`src/rtl/phy_slot_sequencer.sv`:
```
// Frame/slot scheduler for one phy_channel: sync, guard gap, four virtual-channel slots, complete strobe.
// Optional SLOT_SKIP_EN: slots whose shadow data_len is zero take no cycles at all.
module phy_slot_sequencer #(
  parameter int GUARD_TICKS = 2,
  parameter int TICK_W      = 16
) (
  input  logic              clk,
  input  logic              rst_n,
  input  logic              i_trig,
  input  logic              i_abort,
  input  logic              i_cfg_wr,
  input  logic [2:0]        i_cfg_addr,
  input  logic [TICK_W-1:0] i_cfg_data,
  output logic              o_sync,
  output logic              o_slot_sync,
  output logic [1:0]        o_wr_vchn,
  output logic [7:0]        o_data_len,
  output logic [3:0]        o_ch_mask,
  output logic              o_complite,
  output logic              o_busy,
  output logic              o_overrun
);

  typedef enum logic [2:0] {IDLE, SYNC, GUARD, SLOT, DONE} state_e;

  state_e            state_q, state_d;
  logic [1:0]        vch_q, vch_d;
  logic [TICK_W-1:0] cnt_q, cnt_d;
  logic              first_q, first_d;
  logic              overrun_q, overrun_d;

  logic [TICK_W-1:0] ticks_q [4];
  logic [TICK_W-1:0] ticks_sh_q [4];
  logic [7:0]        len_q [4];
  logic [7:0]        len_sh_q [4];

  logic [3:0]        skip;
  logic [2:0]        searchFrom;
  logic              nxtFound;
  logic [1:0]        nxtIdx;
  logic [TICK_W-1:0] tickLoad;

  // Live regs take host writes any time; shadows freeze them for the frame on entry to SYNC.
  always_ff @(posedge clk or negedge rst_n) begin
    if (!rst_n) begin
      for (int i = 0; i < 4; i++) begin
        ticks_q[i]    <= '0;
        ticks_sh_q[i] <= '0;
        len_q[i]      <= '0;
        len_sh_q[i]   <= '0;
      end
    end else begin
      if (i_cfg_wr) begin
        if (i_cfg_addr[2]) len_q[i_cfg_addr[1:0]]   <= i_cfg_data[7:0];
        else               ticks_q[i_cfg_addr[1:0]] <= i_cfg_data;
      end
      if (state_d == SYNC) begin
        for (int i = 0; i < 4; i++) begin
          ticks_sh_q[i] <= ticks_q[i];
          len_sh_q[i]   <= len_q[i];
        end
      end
    end
  end

  always_comb begin
    for (int i = 0; i < 4; i++) begin
`ifdef SLOT_SKIP_EN
      skip[i] = (len_sh_q[i] == 8'd0);
`else
      skip[i] = 1'b0;
`endif
    end
  end

  // Lowest non-skipped slot at or after searchFrom; none found means the frame is finished.
  always_comb begin
    searchFrom = (state_q == SLOT) ? ({1'b0, vch_q} + 3'd1) : 3'd0;
    nxtFound   = 1'b0;
    nxtIdx     = 2'd0;
    for (int i = 3; i >= 0; i--) begin
      if ((3'(i) >= searchFrom) && !skip[i]) begin
        nxtFound = 1'b1;
        nxtIdx   = 2'(i);
      end
    end
    tickLoad = (ticks_sh_q[nxtIdx] == '0) ? '0 : ticks_sh_q[nxtIdx] - TICK_W'(1);
  end

  always_comb begin
    state_d   = state_q;
    vch_d     = vch_q;
    cnt_d     = cnt_q;
    first_d   = 1'b0;
    overrun_d = i_trig && (state_q != IDLE) && !i_abort;
    case (state_q)
      IDLE: if (i_trig) state_d = SYNC;
      SYNC: begin
        state_d = GUARD;
        cnt_d   = TICK_W'(GUARD_TICKS - 1);
      end
      GUARD, SLOT: begin
        if (cnt_q != '0) begin
          cnt_d = cnt_q - TICK_W'(1);
        end else if (nxtFound) begin
          state_d = SLOT;
          vch_d   = nxtIdx;
          cnt_d   = tickLoad;
          first_d = 1'b1;
        end else begin
          state_d = DONE;
        end
      end
      DONE:    state_d = IDLE;
      default: state_d = IDLE;
    endcase
    if (i_abort) begin
      state_d = IDLE;
      first_d = 1'b0;
    end
  end

  always_ff @(posedge clk or negedge rst_n) begin
    if (!rst_n) begin
      state_q   <= IDLE;
      vch_q     <= 2'd0;
      cnt_q     <= '0;
      first_q   <= 1'b0;
      overrun_q <= 1'b0;
    end else begin
      state_q   <= state_d;
      vch_q     <= vch_d;
      cnt_q     <= cnt_d;
      first_q   <= first_d;
      overrun_q <= overrun_d;
    end
  end

  always_comb begin
    o_sync      = (state_q == SYNC);
    o_slot_sync = (state_q == SLOT) && first_q;
    o_complite  = (state_q == DONE);
    o_busy      = (state_q != IDLE);
    o_overrun   = overrun_q;
    o_wr_vchn   = (state_q == SLOT) ? vch_q : 2'd0;
    o_data_len  = (state_q == SLOT) ? len_sh_q[vch_q] : 8'd0;
    o_ch_mask   = (state_q == SLOT) ? (4'b0001 << vch_q) : 4'b0000;
  end

endmodule

```
`config.mk`:
```
export PLATFORM = asap7
export DESIGN_NAME = phy_slot_sequencer
export DESIGN_NICKNAME = d
export VERILOG_FILES = /design/src/rtl/phy_slot_sequencer.sv
export SDC_FILE = /design/constraint.sdc
export NUM_CORES = 1
export LEC_CHECK = 0
export BUFFER_PORTS_ARGS = -buffer_cell BUFx2_ASAP7_75t_R
export CORE_MARGIN = 1
export CORE_UTILIZATION = 30
export CORNER = WC
export CTS_BUF_LIST = BUFx16f_ASAP7_75t_R
export DETAILED_ROUTE_END_ITERATION = 6
export PLACE_DENSITY = 0.55
export SLEW_MARGIN = 5
export SYNTH_ARGS = -nofsm -noshare
export SYNTH_HDL_FRONTEND = slang
export SYNTH_SLANG_ARGS = --single-unit
export TNS_END_PERCENT = 30
```
`constraint.sdc`:
```
# times in ps, capacitances in fF
create_clock -name clk -period 1750 [get_ports clk]
set_clock_uncertainty 15 [all_clocks]
set_input_delay 175 -clock clk [delete_from_list [all_inputs] [get_ports clk]]
set_output_delay 175 -clock clk [all_outputs]
set_load 1 [all_outputs]
```
== Word level (Yosys, flattened, before mapping) ==
Cells that the tools add are included.

* Add/sub/neg operators: 3
* Multipliers: 0
* Div/mod/pow operators: 0
* $lt $le $gt $ge: 8
* Equal/unequal tests: 6
* Shift operators: 1
* Muxes and demuxes: 37
* Bitwise operators: 5
* Reduce and logical (&&, ||, !) cells: 15

{| class="wikitable"
|+ Operator list
! operator !! count
|-
| 16-bit two-way mux || 6
|-
| 64-bit bitwise mux || 1
|-
| 16-bit binary-select mux with 2-bit select || 1
|-
| 32-bit bitwise mux || 1
|-
| 16-bit demux with 2-bit select || 1
|-
| 8-bit two-way mux || 4
|-
| 16-bit case mux with 2 select lines || 1
|-
| 16-bit by 1-bit subtractor with 16-bit output, second input constant || 2
|-
| 8-bit binary-select mux with 2-bit select || 1
|-
| 8-bit demux with 2-bit select || 1
|-
| 16-bit zero test || 1
|-
| 16-bit nonzero test || 1
|-
| 3-bit two-way mux || 5
|-
| 2-bit two-way mux || 5
|-
| 3-bit >= comparator, second input constant || 3
|-
| 2-bit inverter with 3-bit output || 3
|-
| 3-bit case mux with 3 select lines || 1
|-
| 1-bit two-way mux || 8
|-
| 3-bit by 1-bit equality test with 1-bit output, second input constant || 2
|-
| 3-bit by 2-bit equality test with 1-bit output, second input constant || 2
|-
| 1-bit by 3-bit >= comparator with 1-bit output, first input constant || 2
|-
| 2-bit by 3-bit >= comparator with 1-bit output, first input constant || 2
|-
| 2-bit AND reduction || 3
|-
| 1-bit logical AND || 4
|-
| 13 further kinds || 14
|}

* Register bits: 215
* Bits in latches: 0
* Memory bits (writable): 0
* ROM bits: 0
* Input port bits: 24
* Output and inout port bits: 19
* Logic and storage cells: 96
* Memories: 0

== Longest topological paths before layout ==
Gate-level depths: netlist (run 1).

* Depth in word-level cells: 16
* Gate-level depth with buffers: 12
* Mapped depth without buffers: 8

== Worst setup path after synthesis (run 1) ==
No wires, ideal clock.

* Path kind: register to output
* Start point: register vch_q[0]
* End point: output port o_data_len[0]
* Arrival time: 436.4 ps
* Data required time: 1560.0 ps
* Slack: 1123.6 ps
* Stages on the path, launching flop included: 8
* Buffers on the path: 4
* Path through: DFFASRHQNx1 -> BUFx3 -> BUFx2 -> BUFx2 -> BUFx2 -> NAND2x1 -> OA211x2 -> OA21x2

* Word-level cells in the longest chain between the ends: 5

{| class="wikitable"
|+ Ends and longest elaborated chain
! element !! line !! text
|-
| start, declared || 27 || <nowiki>logic [1:0] vch_q, vch_d;</nowiki>
|-
| start signal, assigned || 132 || <nowiki>vch_q <= vch_d;</nowiki>
|-
| 2-bit inverter with 3-bit output (not written as such) || 146 || <nowiki>o_data_len = (state_q == SLOT) ? len_sh_q[vch_q] : 8'd0;</nowiki>
|-
| 8-bit binary-select mux with 2-bit select || 146 ||
|-
| 8-bit two-way mux (not written as such) (2 in a row) || 146 ||
|-
| 8-bit two-way mux || 146 ||
|-
| end, declared || 17 || <nowiki>output logic [7:0] o_data_len,</nowiki>
|}

No other way between the ends. The select of a mux whose other input is x is not followed.

== Final worst setup path (run 1) ==
* Start point: register vch_q[1]
* End point: register cnt_q[13]

* Word-level cells in the longest chain between the ends: 16
* Elaborated cells on any way between the ends: 26
* Those cells by class: add/sub (2); order compare (4); eq/ne (1); mux (16); bitwise (1); reduce/logical (2)

{| class="wikitable"
|+ Ends and longest elaborated chain
! element !! line !! text
|-
| 2-bit by 1-bit adder with 3-bit output * || 78 || <nowiki>searchFrom = (state_q == SLOT) ? ({1'b0, vch_q} + 3'd1) : 3'd0;</nowiki>
|-
| 3-bit two-way mux * || 78 ||
|-
| 2-bit by 3-bit >= comparator with 1-bit output || 82 || <nowiki>if ((3'(i) >= searchFrom) && !skip[i]) begin</nowiki>
|-
| 2-bit two-way mux (4 in a row) || 82 ||
|-
| 2-bit inverter with 3-bit output (not written as such) || 87 || <nowiki>tickLoad = (ticks_sh_q[nxtIdx] == '0) ? '0 : ticks_sh_q[nxtIdx] - TICK_W'(1);</nowiki>
|-
| 16-bit binary-select mux with 2-bit select || 87 ||
|-
| 16-bit two-way mux (not written as such) (2 in a row) || 87 ||
|-
| 16-bit by 1-bit subtractor with 16-bit output or 16-bit zero test (tied branches) || 87 ||
|-
| 16-bit two-way mux || 87 ||
|-
| 16-bit two-way mux || 105 || <nowiki>end else if (nxtFound) begin</nowiki>
|-
| 16-bit two-way mux || 103 || <nowiki>if (cnt_q != '0) begin</nowiki>
|-
| 16-bit case mux with 2 select lines || 96 || <nowiki>case (state_q)</nowiki>
|-
| end signal, assigned || 133 || <nowiki>cnt_q <= cnt_d;</nowiki>
|-
| end, declared || 28 || <nowiki>logic [TICK_W-1:0] cnt_q, cnt_d;</nowiki>
|}

Every way passes the cells marked *; elsewhere a longest branch is shown, timed or not. The select of a mux whose other input is x is not followed.
A chain may end at the register's enable or synchronous reset.

==> flow_metrics.py, run 1 <==
metrics = {
    "worst_setup_path": {
        "slowest_stage": "DFFASRHQNx1",
        "slowest_delay_ps": 132,
        "rrSetupSlack_ps": 891,
        "cp_max_fo": 35,
        "reg2reg_to": "cnt_q[13]$_DFFE_PN0P_",
        "path_cells": "BUFx3, XNOR2x1, OR4x1, BUFx2, AO22x1, OA21x2, AND3x1, AND4x1, NOR3x1, AO221x1",
        "crit_type": "flop to flop",
        "start_kind": "flop",
        "required_ps": 1821,
        "reg2reg_from": "vch_q[1]$_DFFE_PN0P_",
        "end_kind": "flop",
        "worstRegToRegCells": 10,
        "crit_arrival_ps": 930,
    },
    "clock_tree": {
        "clkTransAtPathRegs_ps": 24,
        "htree_num_levels": 1,
        "cts_root_buffer": "BUFx16f",
        "post-cts-setup-buffer-count": 0,
        "ctsResizeCount": 0,
        "cts-hold-fix-buffers": 0,
        "cts_buffers": 14,
        "cts_sinks": 215,
        "clock_latency_ps": 95,
        "cts_buffer_depth": 3,
        "cts_tree": "built",
    },
    "sta": {
        "drv_slew": 0,
        "timing.final.ws_setup_ps": 891,
        "slew_headroom": 0.0981,
        "tightest_slew_ps": 289,
        "period_minus_slack_ps": 859,
        "setup_viol": 0,
        "hold_viol_final": 0,
        "fmaxAchievable_ghz": 1.16,
        "rsz0062_at_grt": "no",
        "period_share": 0.491,
        "fin_tns_setup_ps": 0,
    },
    "placement": {
        "place_worst_setup_slack_ps": 895,
        "dp_cells": 1423,
        "dpl.hpwl_um": 2150,
        "gp_congestion": 0.552,
        "port_buffers": 42,
    },
    "yosys": {
        "synth.most_common_cell": "DFFASRHQNx1",
        "ys_warn_count": 1,
        "yosysSeqAreaShare": 0.510,
        "synth_top_cell_area_share": 0.510,
        "synth_area_leader_cell": "DFFASRHQNx1",
        "syn_inst": 1054,
        "ys_ff_latch": 215,
        "synthTopCellsByArea": "DFFASRHQNx1 (51%), AO21x1 (6.5%), AOI21x1 (6.3%)",
        "synth.top_cells.by_count": "DFFASRHQNx1 (215), AO21x1 (118), NAND2x1 (103)",
        "ys_async_sr_fraction": 1.00,
        "syn_area_um2": 160,
        "synth_flop_cell": "DFFASRHQNx1",
        "ys_types": 36,
        "syn-mean-instance-area_um2": 0.152,
    },
    "worst_hold_path": {
        "holdPathStages": 1,
        "hold_start": "ticks_sh_q[63]$_DFFE_PN0P_",
        "hp-class": "flop to flop",
        "min_to": "ticks_sh_q[63]$_DFFE_PN0P_",
    },
    "global_route": {
        "track_usage": 0.0611,
        "grt-ovfl-total": 0,
        "grt_pass1_vias": 8905,
        "grt_pass1_wl_um": 5050,
        "grt_max_degree": 88,
    },
    "drt": {
        "avgRoutedWirePerCell_um": 2.23,
        "drc": 0,
        "vias_per_cell": 7.03,
        "dr.pass1.iters": 3,
        "drt_wl_total_um": 3220,
        "ant_nets": 0,
        "initialDrtViolationCount": 232,
        "vias": 10200,
    },
    "floorplan": {
        "die_h_um": 25.1,
        "die_x_um": 25.1,
        "initial_core_util": 0.303,
        "row_count": 85,
        "ios": 43,
        "core_um2": 528,
        "die_area_um2": 629,
    },
    "final_layout": {
        "final_nets": 1293,
        "antenna_cells": 0,
        "nFillCells": 2448,
        "drive_gt1_frac": 0.244,
        "fin_util": 0.338,
        "layout.cells.non_filler": 1447,
        "syn_to_final_growth_pct": 11.7,
    },
    "outcome": {
        "status": "finished clean",
    },
    "power": {
        "powerDensity_mw_per_mm2": 2120,
        "power.leakage_nw": 1650,
        "ir_worst_vdd_v": 0.000583,
    },
    "flow_run": {
        "max_cap_violations": 0,
    },
}
==> layer usage <==
layer | track usage | share of wire | wire (um)
M7 | 0 | 0 | 0
M6 | 0 | 0 | 0
M5 | 0.0113 | 0.019 | 62
M4 | 0.0110 | 0.061 | 195
M3 | 0.115 | 0.46 | 1490
M2 | 0.162 | 0.46 | 1470
==> layout by cell type, fill, tap and decap left out, types with 3 or more instances in the layout <==
cell,n
AO22x1,4
NAND2x1,103
AO21x1,118
INVx2,3
XNOR2x2,13
OAI21x1,5
AO221x1,7
AND4x1,14
TIEHIx1,215
AND4x2,3
AND3x1,40
AOI21x1,86
BUFx5,4
INVx1,52
BUFx2,49
AO21x2,10
OR4x1,9
OR5x1,3
AO32x1,4
AND2x2,97
OAI22x1,3
BUFx16f,15
AND5x1,6
OA21x2,79
OR2x2,5
OA211x2,20
XOR2x2,3
NOR2x1,76
DFFASRHQNx1,215
==> worst max-delay path by stage <==
stage,from,to,slack [ps],depth (start not counted)
after floorplan,vch_q[0]$_DFFE_PN0P_,o_data_len[0],1124,7
after global placement,vch_q[1]$_DFFE_PN0P_,cnt_q[13]$_DFFE_PN0P_,910,10
after detailed placement,vch_q[1]$_DFFE_PN0P_,cnt_q[13]$_DFFE_PN0P_,895,10
after CTS,vch_q[1]$_DFFE_PN0P_,cnt_q[13]$_DFFE_PN0P_,895,10
after global routing,vch_q[1]$_DFFE_PN0P_,cnt_q[13]$_DFFE_PN0P_,860,10
final,vch_q[1]$_DFFE_PN0P_,cnt_q[13]$_DFFE_PN0P_,891,10
==> cell type report <==
type | instances | area [um2] | area share
sequential | 215 | 81.5 | 0.456
multi-input combinational | 716 | 70.4 | 0.394
tie | 215 | 9.40 | 0.0526
tap | 170 | 4.96 | 0.0278
clock buffer | 15 | 4.81 | 0.0269
timing repair buffer | 56 | 4.45 | 0.0249
inverter | 51 | 2.27 | 0.0127
clock inverter | 9 | 0.860 | 0.00482
==> kinds of logic after synthesis <==
family | share of synthesized area
xor+xnor | 0.0171
compound gates | 0.219
simple gates | 0.204
other cells | 0.000274
flops | 0.510
buf+inv | 0.0496
==> per-stage QoR <==
| stage | instance area [um2] | total power [mW] | hold slack (ps) |
|---|---|---|---|
| after floorplan | 169 | 0.274 | 63.9 |
| after global placement | 173 | 0.291 | 67.8 |
| after detailed placement | 173 | 0.291 | 68.0 |
| after CTS | 179 | 0.381 | 67.8 |
| after global routing | 179 | 0.393 | 70.7 |
| final | 179 | 0.379 | 66.6 |
==> critical path, delay by kind of cell, from the launching register on <==
kind | cells | cell delay (ps)
DFF | 1 | 132
xor gates and xnor gates | 1 | 67
buffers and inverters | 2 | 184
AOI/OAI and AO/OA | 3 | 176
and+or+nand+nor | 4 | 252
==> state kept, by name (all words and copies together) (netlist names) <==
register / cells
o_overrun: 1
cnt_q: 16
len_sh_q: 32
first_q: 1
ticks_sh_q: 64
vch_q: 2
len_q: 32
state_q: 3
ticks_q: 64
==> report_power, final <==
| part | switching (mW) | internal [mW] | total, mW |
|---|---|---|---|
| Clock | 0.0416 | 0.0478 | 0.0895 |
| Sequential | 0.0261 | 0.147 | 0.174 |
| Combinational | 0.0535 | 0.0612 | 0.116 |
| Total | 0.121 | 0.256 | 0.379 |
Note: power is estimated with default switching activity, not from simulation.
==> run 2: changes to the inputs <==
==> constraint.sdc (replaced) <==
# times in ps, capacitances in fF
create_clock -name clk -period 840 [get_ports clk]
set_clock_uncertainty 15 [all_clocks]
set_input_delay 84 -clock clk [delete_from_list [all_inputs] [get_ports clk]]
set_output_delay 84 -clock clk [all_outputs]
set_load 1 [all_outputs]
==> run 2 against run 1 <==
  * Wire length is 2.9% higher
  * First-iteration DRC count is 11% lower
  * Register-to-register slack worse by 790 ps
  * Maximum frequency increased by 17%
  * Sequential cell count unchanged
  * Cell count increased by 0.28%
  * Hold slack got worse by 61 ps
  * Via count grew 0.17%
  * Critical path depth decreased by 1
  * Clock power increased by 100%
==> flow_metrics.py, run 2 (synthesis gave the netlist of run 1 again) <==
metrics = {
    "clock_tree": {
        "cts_buffer_depth": 3,
        "cts_sinks": 215,
        "cts_root_buffer": "BUFx16f",
        "cts-hold-fix-buffers": 0,
        "post-cts-setup-buffer-count": 0,
        "cts_tree": "built",
        "clock_latency_ps": 95,
        "ctsResizeCount": 0,
        "htree_num_levels": 1,
        "cts_buffers": 14,
        "clkTransAtPathRegs_ps": 22,
    },
    "worst_setup_path": {
        "rrSetupSlack_ps": 103,
        "crit_type": "flop to flop",
        "reg2reg_to": "cnt_q[13]$_DFFE_PN0P_",
        "reg2reg_from": "vch_q[0]$_DFFE_PN0P_",
        "required_ps": 884,
        "worstRegToRegCells": 9,
        "critPathTopFamily": "simple AND/OR/NAND/NOR gates",
        "path_cells": "XNOR2x1, OR4x1, BUFx2, NAND2x1, AOI21x1, AND5x1, AND4x1, NOR3x1, AO221x1",
        "end_kind": "flop",
        "crit_end": "cnt_q[13]$_DFFE_PN0P_",
        "crit_arrival_ps": 781,
        "slowest_delay_ps": 132,
        "cp_max_fo": 17,
        "crit_buf_inv": 1,
        "cp.depth": 9,
        "slowest_stage": "DFFASRHQNx1",
        "start_kind": "flop",
        "crit_path_start": "vch_q[0]$_DFFE_PN0P_",
    },
    "floorplan": {
        "core_um2": 528,
        "die_h_um": 25.1,
        "die_x_um": 25.1,
        "initial_core_util": 0.303,
        "row_count": 85,
        "die_area_um2": 629,
        "ios": 43,
    },
    "global_route": {
        "grt_max_degree": 92,
        "grt_pass1_wl_um": 5090,
        "grt_pass1_vias": 8825,
        "track_usage": 0.0625,
        "grt-ovfl-total": 0,
    },
    "sta": {
        "period_share": 0.877,
        "whs_ps": 5.96,
        "tightest_slew_ps": 269,
        "hold_viol_final": 0,
        "fmaxAchievable_ghz": 1.36,
        "drv_slew": 0,
        "period_minus_slack_ps": 737,
        "slew_headroom": 0.158,
        "fin_tns_setup_ps": 0,
        "setup_viol": 0,
        "rsz0062_at_grt": "no",
    },
    "power": {
        "powerDensity_mw_per_mm2": 4380,
        "p_switching_mw": 0.250,
        "power.leakage_nw": 1680,
        "ir_worst_vdd_v": 0.00121,
        "swShare": 0.319,
        "pwr-share-seq": 0.463,
        "p_total_mw": 0.784,
        "pwr-share-comb": 0.306,
        "cellInternalPower_mw": 0.532,
        "p_clk_frac": 0.231,
    },
    "final_layout": {
        "syn_to_final_growth_pct": 12.0,
        "stdcell_area_um2": 179,
        "final_cell_mix": "DFFASRHQNx1 (215), TIEHIx1 (215), AO21x1 (118)",
        "antenna_cells": 0,
        "nFillCells": 2448,
        "top_regs": "ticks_q: 64 flops, ticks_sh_q: 64 flops",
        "final_nets": 1299,
        "drive_gt1_frac": 0.246,
    },
    "drt": {
        "dr.pass1.iters": 3,
        "ant_nets": 0,
        "initialDrtViolationCount": 207,
        "wl_m3_um": 1520,
        "drt_wl_total_um": 3310,
        "wl_m2_um": 1500,
        "avgRoutedWirePerCell_um": 2.28,
        "drc": 0,
        "vias": 10200,
        "vias_per_cell": 7.02,
        "wl_m4_um": 233,
    },
    "flow_run": {
        "max_cap_violations": 0,
    },
    "worst_hold_path": {
        "hp-class": "input port to flop",
    },
    "placement": {
        "gp_congestion": 0.552,
        "placed_cell_area_um2": 173,
        "dpl.hpwl_um": 2200,
        "port_buffers": 42,
    },
    "outcome": {
        "status": "finished clean",
    },
}
-- run 2: through the flow --
stage	cells	utilization	setup WS [ps]
CTS	1449	0.338	106
detailed placement	1427	0.328	113
global route	1451	0.339	77.6
floorplan	1268	-	235
finish	1451	0.339	103
global placement	1427	0.328	124
-- run 2: routing by layer --
layer | GRT usage | share of wire
M2 | 0.166 | 0.45
M3 | 0.117 | 0.46
M4 | 0.0126 | 0.070
M5 | 0.0112 | 0.018
M6 | 0 | 0
M7 | 0 | 0
-- run 2: worst min-delay path by stage --
| stage | start | to | slack, ps | depth (start not counted) |
|---|---|---|---|---|
| 2_1_floorplan | rst_n | cnt_q[0]$_DFFE_PN0P_ | 41 | 0 |
| 3_3_place_gp | ticks_sh_q[50]$_DFFE_PN0P_ | ticks_sh_q[50]$_DFFE_PN0P_ | 67 | 1 |
| 3_5_place_dp | ticks_sh_q[31]$_DFFE_PN0P_ | ticks_sh_q[31]$_DFFE_PN0P_ | 68 | 1 |
| 4_1_cts | i_trig | o_overrun$_DFF_PN0_ | 0.3 | 2 |
| 5_1_grt | i_trig | o_overrun$_DFF_PN0_ | 0.9 | 2 |
| 6_report | i_trig | o_overrun$_DFF_PN0_ | 6 | 2 |
-- run 2: final cells by class --
| class | instances | area, um2 | area share |
|---|---|---|---|
| tie cells | 215 | 9.40 | 0.0525 |
| well taps | 170 | 4.96 | 0.0277 |
| repair buffers | 62 | 5.28 | 0.0295 |
| multi-input cells | 716 | 70.4 | 0.393 |
| clock buffers | 15 | 4.81 | 0.0269 |
| inverters | 51 | 2.27 | 0.0127 |
| clock inverters | 7 | 0.379 | 0.00212 |
| flip-flops and latches | 215 | 81.5 | 0.455 |
-- run 2: power by group through the flow --
stage                     Sequential, mW  Combinational, mW  Clock (mW)
after floorplan                    0.357              0.213           0
after global placement             0.367              0.237           0
after detailed placement           0.367              0.239           0
after CTS                          0.363              0.240       0.184
after global routing               0.368              0.254       0.191
final                              0.363              0.240       0.181
-- run 2: worst reg2reg max path: cells and delay by family, from the launching register on --
family | cells | stage delay (ps)
xor gates and xnor gates | 1 | 54
AOI/OAI and AO/OA | 2 | 98
buffers and inverters | 1 | 82
and+or+nand+nor | 5 | 321
DFF | 1 | 132
==> run 3: changes to the inputs <==
--- a/config.mk
+++ b/config.mk
@@ -11,7 +11,7 @@
 export CORNER = WC
 export CTS_BUF_LIST = BUFx16f_ASAP7_75t_R
 export DETAILED_ROUTE_END_ITERATION = 6
-export PLACE_DENSITY = 0.55
+export PLACE_DENSITY = 0.49
 export SLEW_MARGIN = 5
 export SYNTH_ARGS = -nofsm -noshare
 export SYNTH_HDL_FRONTEND = slang
==> constraint.sdc (replaced) <==
# times in ps, capacitances in fF
create_clock -name clk -period 880 [get_ports clk]
set_clock_uncertainty 15 [all_clocks]
set_input_delay 88 -clock clk [delete_from_list [all_inputs] [get_ports clk]]
set_output_delay 88 -clock clk [all_outputs]
set_load 1 [all_outputs]
==> run 3 against run 2 <==
  * Clock power barely moved
  * Largest power group unchanged
  * Core utilization rose by 0.088 points
  * Maximum frequency down 0.72%
==> flow_metrics.py, run 3 (synthesis gave the netlist of run 1 again) <==
metrics = {
    "outcome": {
        "status": "finished clean",
    },
    "clock_tree": {
        "cts_buffer_depth": 3,
        "cts_buffers": 15,
        "clock_latency_ps": 96,
        "cts_sinks": 215,
        "cts_tree": "built",
        "ctsResizeCount": 0,
        "htree_num_levels": 1,
        "clkTransAtPathRegs_ps": 22,
        "cts_root_buffer": "BUFx16f",
    },
    "placement": {
        "dpl.hpwl_um": 2290,
        "port_buffers": 42,
        "gp_congestion": 0.531,
    },
    "floorplan": {
        "die_h_um": 25.1,
        "core_um2": 528,
        "row_count": 85,
        "initial_core_util": 0.303,
        "die_x_um": 25.1,
        "die_area_um2": 629,
        "ios": 43,
    },
    "global_route": {
        "track_usage": 0.0640,
        "grt_max_degree": 96,
        "grt_pass1_wl_um": 5200,
        "grt_pass1_vias": 8785,
        "grt-ovfl-total": 0,
    },
    "worst_hold_path": {
        "hold_start": "i_trig",
        "hp-class": "input port to flop",
    },
    "power": {
        "power.leakage_nw": 1670,
        "ir_worst_vdd_v": 0.00120,
        "powerDensity_mw_per_mm2": 4220,
    },
    "worst_setup_path": {
        "crit_type": "flop to flop",
        "end_kind": "flop",
        "required_ps": 924,
        "crit_arrival_ps": 787,
        "reg2reg_from": "vch_q[0]$_DFFE_PN0P_",
        "start_kind": "flop",
        "rrSetupSlack_ps": 138,
        "cp_max_fo": 14,
        "crit_path_start": "vch_q[0]$_DFFE_PN0P_",
    },
    "sta": {
        "period_share": 0.844,
        "setup_viol": 0,
        "tightest_slew_ps": 254,
        "period_minus_slack_ps": 742,
        "rsz0062_at_grt": "no",
        "hold_viol_final": 0,
        "whs_ps": 7.84,
        "fmaxAchievable_ghz": 1.35,
        "slew_headroom": 0.205,
        "fin_tns_setup_ps": 0,
        "drv_slew": 0,
    },
    "final_layout": {
        "drive_gt1_frac": 0.251,
        "final_cell_mix": "DFFASRHQNx1 (215), TIEHIx1 (215), AO21x1 (118)",
        "syn_to_final_growth_pct": 12.3,
        "antenna_cells": 0,
        "final_nets": 1302,
        "top_regs": "ticks_q: 64 flops, ticks_sh_q: 64 flops",
    },
    "drt": {
        "vias_per_cell": 7.01,
        "ant_nets": 0,
        "drt_wl_total_um": 3400,
        "initialDrtViolationCount": 198,
        "avgRoutedWirePerCell_um": 2.33,
        "dr.pass1.iters": 4,
        "vias": 10200,
        "drc": 0,
    },
    "flow_run": {
        "max_cap_violations": 0,
    },
}
## run 3: final cells by class
class	count	area, um2
tie cells	215	9.40
repair buffers	64	5.06
clock inverters	10	1.06
fillers	2538	348
flip-flops and latches	215	81.5
clock buffers	15	4.81
inverters	51	2.27
well taps	170	4.96
multi-input cells	716	70.4
## run 3: repair_timing
| item | 4_1_cts | 5_1_grt |
|---|---|---|
| setup buffers | 0 | 0 |
| endpoints found under the hold margin | 2 | 0 |
| hold buffers | 1 | 0 |
## run 3: per-stage QoR
stage | util | cell area [um2] | total power, mW | setup slack (ps) | cells
6_report | 0.340 | 179 | 0.758 | 138 | 1456
2_1_floorplan | - | 169 | 0.544 | 275 | 1268
3_3_place_gp | 0.329 | 174 | 0.578 | 151 | 1430
3_5_place_dp | 0.329 | 174 | 0.579 | 143 | 1430
4_1_cts | 0.340 | 179 | 0.763 | 136 | 1456
5_1_grt | 0.340 | 179 | 0.787 | 109 | 1456
## run 3: power breakdown
part           internal [mW]  switching [mW]  total, mW
Sequential             0.293          0.0528      0.346
Clock                 0.0964          0.0868      0.183
Combinational          0.122           0.106      0.229
## run 3: final timing paths
path	end	cells after the start
max	cnt_q[13]$_DFFE_PN0P_	8
min	o_overrun$_DFF_PN0_	2
max reg2reg	cnt_q[13]$_DFFE_PN0P_	8
min reg2reg	ticks_sh_q[63]$_DFFE_PN0P_	1
max in group asynchronous	ticks_q[9]$_DFFE_PN0P_	3
min in group asynchronous	len_q[5]$_DFFE_PN0P_	2
## run 3: per-layer routing
| metal | wire [um] | GRT usage |
|---|---|---|
| M2 | 1630 | 0.177 |
| M3 | 1520 | 0.115 |
| M4 | 199 | 0.0112 |
| M5 | 57 | 0.0111 |
| M6 | 0 | 0 |
| M7 | 0 | 0 |
## run 3: worst max-delay path, cell delays in order (launching register included)
cell         delay (ps)
DFFASRHQNx1         140
XNOR2x1              56
OR4x1               125
AND3x1               51
OR4x2                78
AND3x1               58
AND4x1               44
NOR3x1               73
AO221x1              59
